==> src/rtl/countdown_timer.sv <==
// MM:SS BCD countdown timer driven by a synchronized, edge-detected scaledclk tick.
// Optional build macro TIMER_AUTORELOAD_EN: reload from the last loaded value on expiry.
`timescale 1ns/1ps
module countdown_timer #(
    parameter int SYNC_STAGES = 2,
    parameter int TICK_DIV    = 1
) (
    input  logic       clock,
    input  logic       reset,
    input  logic       scaledclk,
    input  logic       clear,
    input  logic       load,
    input  logic       start,
    input  logic       pause,
    input  logic [7:0] min_in,
    input  logic [7:0] sec_in,
    output logic [7:0] min_bcd,
    output logic [7:0] sec_bcd,
    output logic       running,
    output logic       done,
    output logic       done_pulse
);

    localparam int            PW        = (TICK_DIV > 1) ? $clog2(TICK_DIV) : 1;
    localparam logic [PW-1:0] PRESC_MAX = PW'(TICK_DIV - 1);

    localparam logic [1:0] S_IDLE  = 2'd0;
    localparam logic [1:0] S_RUN   = 2'd1;
    localparam logic [1:0] S_PAUSE = 2'd2;
    localparam logic [1:0] S_DONE  = 2'd3;

    logic [SYNC_STAGES-1:0] sync_q;
    logic                   hist_q;
    logic                   tick;

    logic [1:0]    state_q, state_d;
    logic [15:0]   cnt_q, cnt_d;
    logic [PW-1:0] presc_q, presc_d;
    logic          pulse_q, pulse_d;
    logic [15:0]   dec_val;
    logic [15:0]   load_val;
`ifdef TIMER_AUTORELOAD_EN
    logic [15:0]   shadow_q, shadow_d;
`endif

    function automatic logic [3:0] clamp_digit(input logic [3:0] d, input logic [3:0] max);
        return (d > max) ? max : d;
    endfunction

    function automatic logic [15:0] bcd_clamp(input logic [7:0] m, input logic [7:0] s);
        return {clamp_digit(m[7:4], 4'd9), clamp_digit(m[3:0], 4'd9),
                clamp_digit(s[7:4], 4'd5), clamp_digit(s[3:0], 4'd9)};
    endfunction

    // Borrow ripples sec ones -> sec tens -> min ones -> min tens; 00:00 is a floor.
    function automatic logic [15:0] bcd_dec(input logic [15:0] v);
        logic [3:0] mt, mo, st, so;
        {mt, mo, st, so} = v;
        if (v != 16'h0000) begin
            if (so != 4'd0) begin
                so = so - 4'd1;
            end else begin
                so = 4'd9;
                if (st != 4'd0) begin
                    st = st - 4'd1;
                end else begin
                    st = 4'd5;
                    if (mo != 4'd0) begin
                        mo = mo - 4'd1;
                    end else begin
                        mo = 4'd9;
                        mt = mt - 4'd1;
                    end
                end
            end
        end
        return {mt, mo, st, so};
    endfunction

    // scaledclk is data: synchronize, then one tick per rising edge.
    always_ff @(posedge clock or posedge reset) begin
        if (reset) begin
            sync_q <= '0;
            hist_q <= 1'b0;
        end else begin
            sync_q <= {sync_q[SYNC_STAGES-2:0], scaledclk};
            hist_q <= sync_q[SYNC_STAGES-1];
        end
    end

    assign tick     = sync_q[SYNC_STAGES-1] & ~hist_q;
    assign dec_val  = bcd_dec(cnt_q);
    assign load_val = bcd_clamp(min_in, sec_in);

    always_comb begin
        state_d = state_q;
        cnt_d   = cnt_q;
        presc_d = presc_q;
        pulse_d = 1'b0;
`ifdef TIMER_AUTORELOAD_EN
        shadow_d = shadow_q;
`endif
        if (clear) begin
            state_d = S_IDLE;
            cnt_d   = 16'h0000;
            presc_d = '0;
`ifdef TIMER_AUTORELOAD_EN
            shadow_d = 16'h0000;
`endif
        end else if (load && (state_q != S_RUN)) begin
            state_d = S_IDLE;
            cnt_d   = load_val;
`ifdef TIMER_AUTORELOAD_EN
            shadow_d = load_val;
`endif
        end else if (pause && (state_q == S_RUN)) begin
            state_d = S_PAUSE;
        end else if (start && ((state_q == S_IDLE) || (state_q == S_PAUSE) ||
                               ((state_q == S_DONE) && (cnt_q != 16'h0000)))) begin
            state_d = S_RUN;
            if (state_q != S_PAUSE) begin
                presc_d = '0;
            end
        end else if (state_q == S_RUN) begin
            // Reaching zero, or starting from zero, expires on this cycle.
            if ((cnt_q == 16'h0000) ||
                (tick && (presc_q == PRESC_MAX) && (dec_val == 16'h0000))) begin
                pulse_d = 1'b1;
                presc_d = '0;
`ifdef TIMER_AUTORELOAD_EN
                cnt_d   = shadow_q;
`else
                cnt_d   = 16'h0000;
                state_d = S_DONE;
`endif
            end else if (tick) begin
                if (presc_q == PRESC_MAX) begin
                    presc_d = '0;
                    cnt_d   = dec_val;
                end else begin
                    presc_d = presc_q + PW'(1);
                end
            end
        end
    end

    always_ff @(posedge clock or posedge reset) begin
        if (reset) begin
            state_q <= S_IDLE;
            cnt_q   <= 16'h0000;
            presc_q <= '0;
            pulse_q <= 1'b0;
        end else begin
            state_q <= state_d;
            cnt_q   <= cnt_d;
            presc_q <= presc_d;
            pulse_q <= pulse_d;
        end
    end

`ifdef TIMER_AUTORELOAD_EN
    always_ff @(posedge clock or posedge reset) begin
        if (reset) begin
            shadow_q <= 16'h0000;
        end else begin
            shadow_q <= shadow_d;
        end
    end
`endif

    assign min_bcd    = cnt_q[15:8];
    assign sec_bcd    = cnt_q[7:0];
    assign running    = (state_q == S_RUN);
    assign done       = (state_q == S_DONE);
    assign done_pulse = pulse_q;

endmodule

==> config.mk <==
export PLATFORM = ihp-sg13g2
export DESIGN_NAME = countdown_timer
export DESIGN_NICKNAME = d
export VERILOG_FILES = /design/src/rtl/countdown_timer.sv
export SDC_FILE = /design/constraint.sdc
export NUM_CORES = 1
export LEC_CHECK = 0
export BUFFER_PORTS_ARGS = -buffer_cell sg13g2_buf_4
export CORE_UTILIZATION = 49
export CTS_CLUSTER_DIAMETER = 150
export DETAILED_ROUTE_END_ITERATION = 8
export GPL_TIMING_DRIVEN = 1
export PLACE_DENSITY = 0.75
export SETUP_SLACK_MARGIN = 0.15
export SYNTH_ARGS = -nofsm -noshare
export SYNTH_HDL_FRONTEND = slang
export SYNTH_SLANG_ARGS = --single-unit
==> constraint.sdc <==
create_clock -name clock -period 1.2 [get_ports clock]
set_input_delay 0.36 -clock clock [delete_from_list [all_inputs] [get_ports clock]]
set_output_delay 0.36 -clock clock [all_outputs]
set_load 0.01 [all_outputs]
==> results of run 1 <==
==> flip-flops by register name (all words and copies together) (netlist names) <==
| signal | count |
|---|---|
| sync_q | 2 |
| state_q | 2 |
| hist_q | 1 |
| done_pulse | 1 |
| cnt_q | 16 |
==> synthesized netlist by cell type, drive strengths merged (3+ instances only) <==
cell type,number
a21o,4
a21oi,11
a221oi,7
a22oi,4
and2,4
buf,8
dfrbpq,22
inv,17
nand2,10
nand2b,4
nand3,10
nand4,8
nor2,18
nor3,12
nor4,12
o21ai,21
or2,3
or4,6
==> worst max path at each step <==
stage / end / from / cells after the start / slack, ns
after floorplan: cnt_q[14] / cnt_q[3] / 5 / 0.005
after global placement: cnt_q[1] / pause / 6 / -0.001
after detailed placement: cnt_q[8] / cnt_q[5] / 6 / -0.02
after CTS: cnt_q[13] / cnt_q[2] / 6 / -0.02
after global routing: cnt_q[10] / cnt_q[5] / 6 / -0.12
final: cnt_q[10] / cnt_q[5] / 6 / -0.08
==> repair_timing <==
action                     4_1_cts  5_1_grt
setup endpoints to repair       19       24
resized for setup               22       19
pin swaps                       16       10
setup buffers                   13        9
==> cells in the final DEF (no fill, tap or decap), types with 2 or more instances in the layout <==
| cell | instances |
|---|---|
| nor3_1 | 10 |
| a21o_1 | 4 |
| nand2_2 | 3 |
| nor4_2 | 8 |
| or4_1 | 5 |
| buf_2 | 16 |
| nand4_1 | 8 |
| a221oi_1 | 7 |
| inv_1 | 18 |
| nand3_1 | 10 |
| a21oi_1 | 8 |
| nor3_2 | 2 |
| nor2_1 | 14 |
| a21oi_2 | 3 |
| o21ai_1 | 21 |
| dfrbpq_2 | 8 |
| nand2_1 | 7 |
| nand3b_1 | 2 |
| nor2b_1 | 2 |
| dfrbpq_1 | 14 |
| buf_8 | 7 |
| and3_1 | 2 |
| buf_1 | 47 |
| buf_4 | 48 |
| and2_1 | 3 |
| nand2b_1 | 3 |
| nor4_1 | 4 |
| a22oi_1 | 4 |
| nor2_2 | 4 |
| or2_1 | 3 |
==> routing by layer <==
metal	vias up	share of wire (%)	wire length [µm]
Metal2	881	47	3740
Metal4	3	15	1160
Metal1	945	-	-
Metal5	-	0.063	5
Metal3	167	39	3080
==> where the power goes <==
| group | switching, mW | total [mW] | internal (mW) |
|---|---|---|---|
| Combinational | 0.280 | 0.521 | 0.241 |
| Sequential | 0.0160 | 1.06 | 1.05 |
| Clock | 0.183 | 0.342 | 0.159 |
==> logic make-up after synthesis <==
family,Yosys count
and+or+nand+nor,94
muxes,1
DFF,22
buffers and inverters,25
AOI/OAI and AO/OA,47
==> cell type report <==
type / count / share of cell area (%)
inverter: 17 / 2.57
multi-input combinational: 142 / 37.7
clock inverter: 2 / 0.265
clock buffer: 5 / 1.77
timing repair buffer: 113 / 31.1
sequential: 22 / 26.6
==> per-stage QoR <==
| stage | instance area [µm²] | hold slack [ns] | cells | setup TNS (ns) |
|---|---|---|---|---|
| 2_1_floorplan | 2700 | 0.184 | 189 | 0 |
| 3_3_place_gp | 3640 | 0.185 | 272 | -0.00138 |
| 3_5_place_dp | 3640 | 0.186 | 272 | -0.0882 |
| 4_1_cts | 3940 | 0.198 | 292 | -0.0663 |
| 5_1_grt | 4100 | 0.206 | 301 | -1.30 |
| 6_report | 4100 | 0.197 | 301 | -0.552 |
==> summary.md, run 1 <==
| Metric | Value |
|---|---|
| Initial antenna violation count | 0 |
| Failing checks | negative setup slack |
| Setup Skew | 0.0121 ns |
| Fin. Hold Viols | 0 |
| Cell taking the most area after synthesis | dfrbpq_1 |
| Total power | 1.92 mW |
| Min-delay src | sync_q[0] |
| Largest family of logic cells by synthesized area | simple AND/OR/NAND/NOR gates |
| Final #Nets | 324 |
| Max Buffers Root-to-Sink | 2 |
| Min-delay worst type | reg2reg |
| Xor/xnor share of the synthesized area | 0% |
| Layout cell share with drive strength beyond 1 | 34.2% |
| Mux cell area share after synthesis | 0.683% |
| Pwr per Cell Area | 469 nW/µm² |
| Fin util | 78.3% |
| GRT Overall Usage | 8.70% |
| Family with the most delay on the worst path | simple AND/OR/NAND/NOR gates |
| #FFs+latches synth | 22 |
| Pin count of the biggest net entering global routing | 9 |
| Post-CTS Hold Buffers | 0 |
| Yosys warnings | 1 |
| N_diodes | 0 |
| Data required, critical path | 1.25 ns |
| Via Count | 1,996 |
| Worst Setup Slack, final | -0.0813 ns |
| Overflow after GRT | 0 |
| Peak VDD IR | 5450 µV |
| Startpoint Class | flip-flop |
| Metal2 GRT Util | 23.8% |
| Fill cells | 229 |
| Hold Crit Depth | 0 |
| Port Buffer Count | 41 |
| Crit-path slowest cell | or4_1 |
| Clk slew on worst S/H paths | 0.05 ns |
| Drt drc | 0 |
| Multi-input combinational cell area | 1550 µm² |
| Max Cap Viol | 0 |
| Pre-CTS setup slack | -0.0202 ns |
| Num ports | 42 |
| RR Startpoint | cnt_q[5] |
| Row cnt | 19 |
| Die Footprint | 11,800 µm² |
| Worst setup EP type | flip-flop |
| Die height | 109 µm |
| # setup viols final | 13 |
| Synth cell types | 29 |
| First-pass GRT wire length | 11,600 µm |
| Buffering stage count on the worst path with inverters included | 2 |
| Final Max Tran Viols | 0 |
| Metal3 GRT Util | 12.3% |
| Compound-gate portion of the synthesized area | 18.5% |
| Die X-Extent | 109 µm |
| Post-DR wirelength/cell | 26.6 µm |
| Initial Util | 50.7% |
| Worst-path cell chain | or4_1 -> buf_1 -> nor4_2 -> buf_2 -> nand4_1 -> a221oi_1 |
| Status | complete, but fails checks |
| Tapcells | 0 |
| Vias in the first global route | 1,810 |
| Pins over their fanout limit | 0 |
| Crit share post-route | 107% |
| Max-slew headroom | 90.0% |
| Gr busiest metal | Metal2 |
| Synth top area share | 40.5% |
| Worst Reg-to-Reg Cells | 6 |
| Clk sinks | 22 |
| # H-tree levels | 2 |
| Detailed Route Iter0 Violations | 270 |
| Final Critical Period | 1.28 ns |
| Clock Latency Late Sink | 0.20 ns |
| CTS buffer count | 5 |
| Via/cell ratio | 6.63 |
| CTS tree | done |
| Synth area leaders | dfrbpq_1 (41%), o21ai_1 (7.2%), nor2_1 (4.9%) |
| Cells after synthesis | 189 |
| Worst EP arrival | 1.33 ns |
| Dpl hpwl | 5660 µm |
| Routability cong. | 0.519 |
| Crit-path max FO | 5 |
| Post-route ant nets | 0 |
| Worst Setup Path Type | reg2reg |
| R2r setup slk | -0.08 ns |
| Ys flop type | dfrbpq_1 |
| Syn Nets | 212 |
| Total area of sequential cells | 1090 µm² |
| Root Buffer | buf_4 |
| Reg2reg end | cnt_q[10] |
| WHS Endpoint | sync_q[1] |
| Syn avg cell area | 14.1 µm² |
| Largest stage delay on the critical path | 0.28 ns |
| Seq/Total Area, Yosys | 40.5% |
| Static leakage | 104 nW |
| GR Layer Usage Metal4 | 0.283% |
| Final WL | 7990 µm |
| Max Freq | 0.780 GHz |
| Syn Std Cell Area | 2660 µm² |
| RSZ-0062 raised after global routing | true |
| Slew @ Worst Pin | 0.250 ns |
| CORE AREA | 5240 µm² |
| Simple-gate share of the synthesized area | 34.2% |
| First-pass detailed-route iteration total | 4 |
| Area growth syn-to-layout | 54.3% |
Power figures use the tool's default switching activity.
==> inputs of run 2 (changes only) <==
- SKIP_CTS_REPAIR_TIMING: default -> 1
==> run 2 against run 1 <==
The flow still finishes with violations (negative setup slack). Fmax increased by 1.6%. Die area unchanged. Non-clock buffer count fell by 16. Utilization is 3.6 points lower. Register-to-register slack better by 0.02 ns. Global-route usage fell by 0.64 points. Worst setup slack improved by 0.020 ns. Combinational power down 9.2%. Clock power down 2%. Clock-buffer cell count is the same. Final cell count fell by 5.3%. Clock skew fell by 0.0013 ns.
==> summary.md, run 2 (same netlist as run 1, synthesis figures left out) <==
| Metric | Value |
|---|---|
| Status | complete, but fails checks |
| Failing checks | negative setup slack |
| Metal2 Wirelength | 3580 µm (-4.3%) |
| Max Buffers Root-to-Sink | 2 (unchanged) |
| Largest stage delay on the critical path | 0.28 ns (about the same) |
| Fin util | 74.7% (-3.6 points) |
| Pwr per Cell Area | 478 nW/µm² (+1.8%) |
| Largest register by flop count | cnt_q |
| Metal3 Routed Length | 2940 µm (-4.6%) |
| # setup viols final | 8 (-5) |
| Reg2reg end | cnt_q[10] |
| CTS buffer count | 5 (unchanged) |
| Critical Path Start | cnt_q[5] |
| Total power | 1.87 mW (-2.9%) |
| Routability cong. | 0.519 (unchanged) |
| Data required, critical path | 1.25 ns (about the same) |
| Final Critical Period | 1.26 ns (-0.0203 ns) |
| # H-tree levels | 2 (unchanged) |
| Worst setup EP type | flip-flop |
| First-pass detailed-route iteration total | 4 (unchanged) |
| Sw Share | 23.9% (-1.0 points) |
| Via Count | 1,862 (-6.7%) |
| Final Max Tran Viols | 0 (unchanged) |
| CORE AREA | 5240 µm² (unchanged) |
| Final #Nets | 308 (-4.9%) |
| Initial antenna violation count | 0 (unchanged) |
| Layout cell share with drive strength beyond 1 | 33.0% (-1.2 points) |
| GRT Overall Usage | 8.06% (-0.64 points) |
| P_sw | 0.446 mW (-6.8%) |
| Crit-path max FO | 6 (+1) |
| Tapcells | 0 (unchanged) |
| Post-route cell area | 3920 µm² (-4.6%) |
| Post-DR wirelength/cell | 25.2 µm (-5.2%) |
| Worst-path cell chain | or4_1 -> buf_1 -> nor4_2 -> buf_2 -> nand4_1 -> a221oi_1 |
| Die X-Extent | 109 µm (unchanged) |
| Fin. Hold Viols | 0 (unchanged) |
| Multi-input combinational cell area | 1510 µm² (-2.1%) |
| Largest registers | cnt_q (16), state_q (2), sync_q (2) |
| Max Cap Viol | 0 (unchanged) |
| Fill cells | 249 (+8.7%) |
| Power share of the clock group | 17.9% (about the same) |
| Startpoint Class | flip-flop |
| Row cnt | 19 (unchanged) |
| P_int | 1.42 mW (-1.6%) |
| Min-delay src | sync_q[0] |
| Root Buffer | buf_4 |
| N_diodes | 0 (unchanged) |
| Vias in the first global route | 1,747 (-3.5%) |
| Slew @ Worst Pin | 0.253 ns (+0.00279 ns) |
| Setup Skew | 0.0109 ns (-0.00125 ns) |
| Num ports | 42 (unchanged) |
| Worst Setup EP | cnt_q[10] |
| Final hold slack | 0.196 ns (-0.000185 ns) |
| Clk slew on worst S/H paths | 0.05 ns (about the same) |
| Port Buffer Count | 41 (unchanged) |
| CTS tree | done |
| Total area of sequential cells | 1090 µm² (+0.17%) |
| Clock Latency Late Sink | 0.20 ns (about the same) |
| Seq pwr share | 56.9% (+1.7 points) |
| Most frequent cells in the layout | buf_4 (50), buf_1 (35), o21ai_1 (21) |
| Dpl hpwl | 5660 µm (unchanged) |
| Comb power frac | 25.3% (-1.8 points) |
| Worst EP arrival | 1.31 ns (-0.02 ns) |
| Pin count of the biggest net entering global routing | 9 (unchanged) |
| Placed Area | 3640 µm² (unchanged) |
| DR WL Metal4 | 634 µm (-46%) |
| Min-delay worst type | reg2reg |
| Worst Reg-to-Reg Cells | 6 (unchanged) |
| Post-route ant nets | 0 (unchanged) |
| Commonest non-fill, non-tap cell in the layout | buf_4 |
| Max-slew headroom | 89.9% (-0.11 points) |
| Crit share post-route | 105% (-1.7 points) |
| Die Footprint | 11,800 µm² (unchanged) |
| Clk sinks | 22 (unchanged) |
| R2r setup slk | -0.06 ns (+0.02 ns) |
| Peak VDD IR | 3830 µV (-30%) |
| Max reg flops | 16 (unchanged) |
| Initial Util | 50.7% (unchanged) |
| Drt drc | 0 (unchanged) |
| First-pass GRT wire length | 10,800 µm (-6.7%) |
| Detailed Route Iter0 Violations | 172 (-36%) |
| Via/cell ratio | 6.53 (-1.5%) |
| Die height | 109 µm (unchanged) |
| Worst Setup Path Type | reg2reg |
| RR Startpoint | cnt_q[5] |
| Crit-path slowest cell | or4_1 |
| Max Freq | 0.793 GHz (+1.6%) |
| RSZ-0062 raised after global routing | true |
| Final WL | 7170 µm (-10%) |
| Area growth syn-to-layout | 47.3% |
| Worst Setup Slack, final | -0.0609 ns (+0.0203 ns) |
| Overflow after GRT | 0 (unchanged) |
| Static leakage | 112 nW (+7.6%) |
| Pins over their fanout limit | 0 (unchanged) |
==> run 2: changes by cell type in the layout (fill, tap and decap cells not counted), moves of 2 or more <==
cell,previous run,this run
buf_1,47,35
buf_4,48,50
buf_2,16,13
buf_8,7,4
==> run 2: stage by stage <==
step	worst slack, ns	setup TNS, ns	std cells
4_1_cts	-0.0402	-0.231	279
6_report	-0.0609	-0.313	285
5_1_grt	-0.107	-1.00	285
3_3_place_gp	-0.00138	-0.00138	272
2_1_floorplan	0.00503	0	189
3_5_place_dp	-0.0202	-0.0882	272
==> run 2: worst min-delay path by stage <==
stage	to	slack [ns]	cells past startpoint
finish	sync_q[1]	0.20	0
global route	sync_q[1]	0.21	0
CTS	sync_q[1]	0.20	0
detailed placement	sync_q[1]	0.19	0
global placement	sync_q[1]	0.19	0
floorplan	sync_q[1]	0.18	0
==> run 2: worst max-delay path: cells and delay by family (launching register included) <==
| family | cells | cell delay (ns) |
|---|---|---|
| AO/OA/AOI/OAI | 1 | 0.16 |
| buffers and inverters | 2 | 0.24 |
| flip-flops | 1 | 0.19 |
| AND/OR/NAND/NOR | 3 | 0.52 |
==> run 2: layout make-up <==
class / count / area share [%]
Sequential cell: 22 / 27.9
Inverter: 17 / 2.69
Clock inverter: 2 / 0.278
Multi-Input combinational cell: 142 / 38.6
Timing Repair Buffer: 97 / 28.6
Clock buffer: 5 / 1.85
==> run 2: power by group through the flow <==
stage | combinational (mW) | sequential [mW] | clock, mW
final | 0.473 | 1.06 | 0.334
after CTS | 0.417 | 1.06 | 0.343
after detailed placement | 0.415 | 1.07 | 0
after global placement | 0.406 | 1.07 | 0
after global routing | 0.510 | 1.06 | 0.371
after floorplan | 0.191 | 1.09 | 0
==> run 2: per-layer routing <==
metal	share of wire, %	global-route usage (%)	vias to the layer above
Metal5	0.26	0	-
Metal4	8.8	0.404	2
Metal3	41	12.1	112
Metal2	50	21.1	840
Metal1	-	-	908
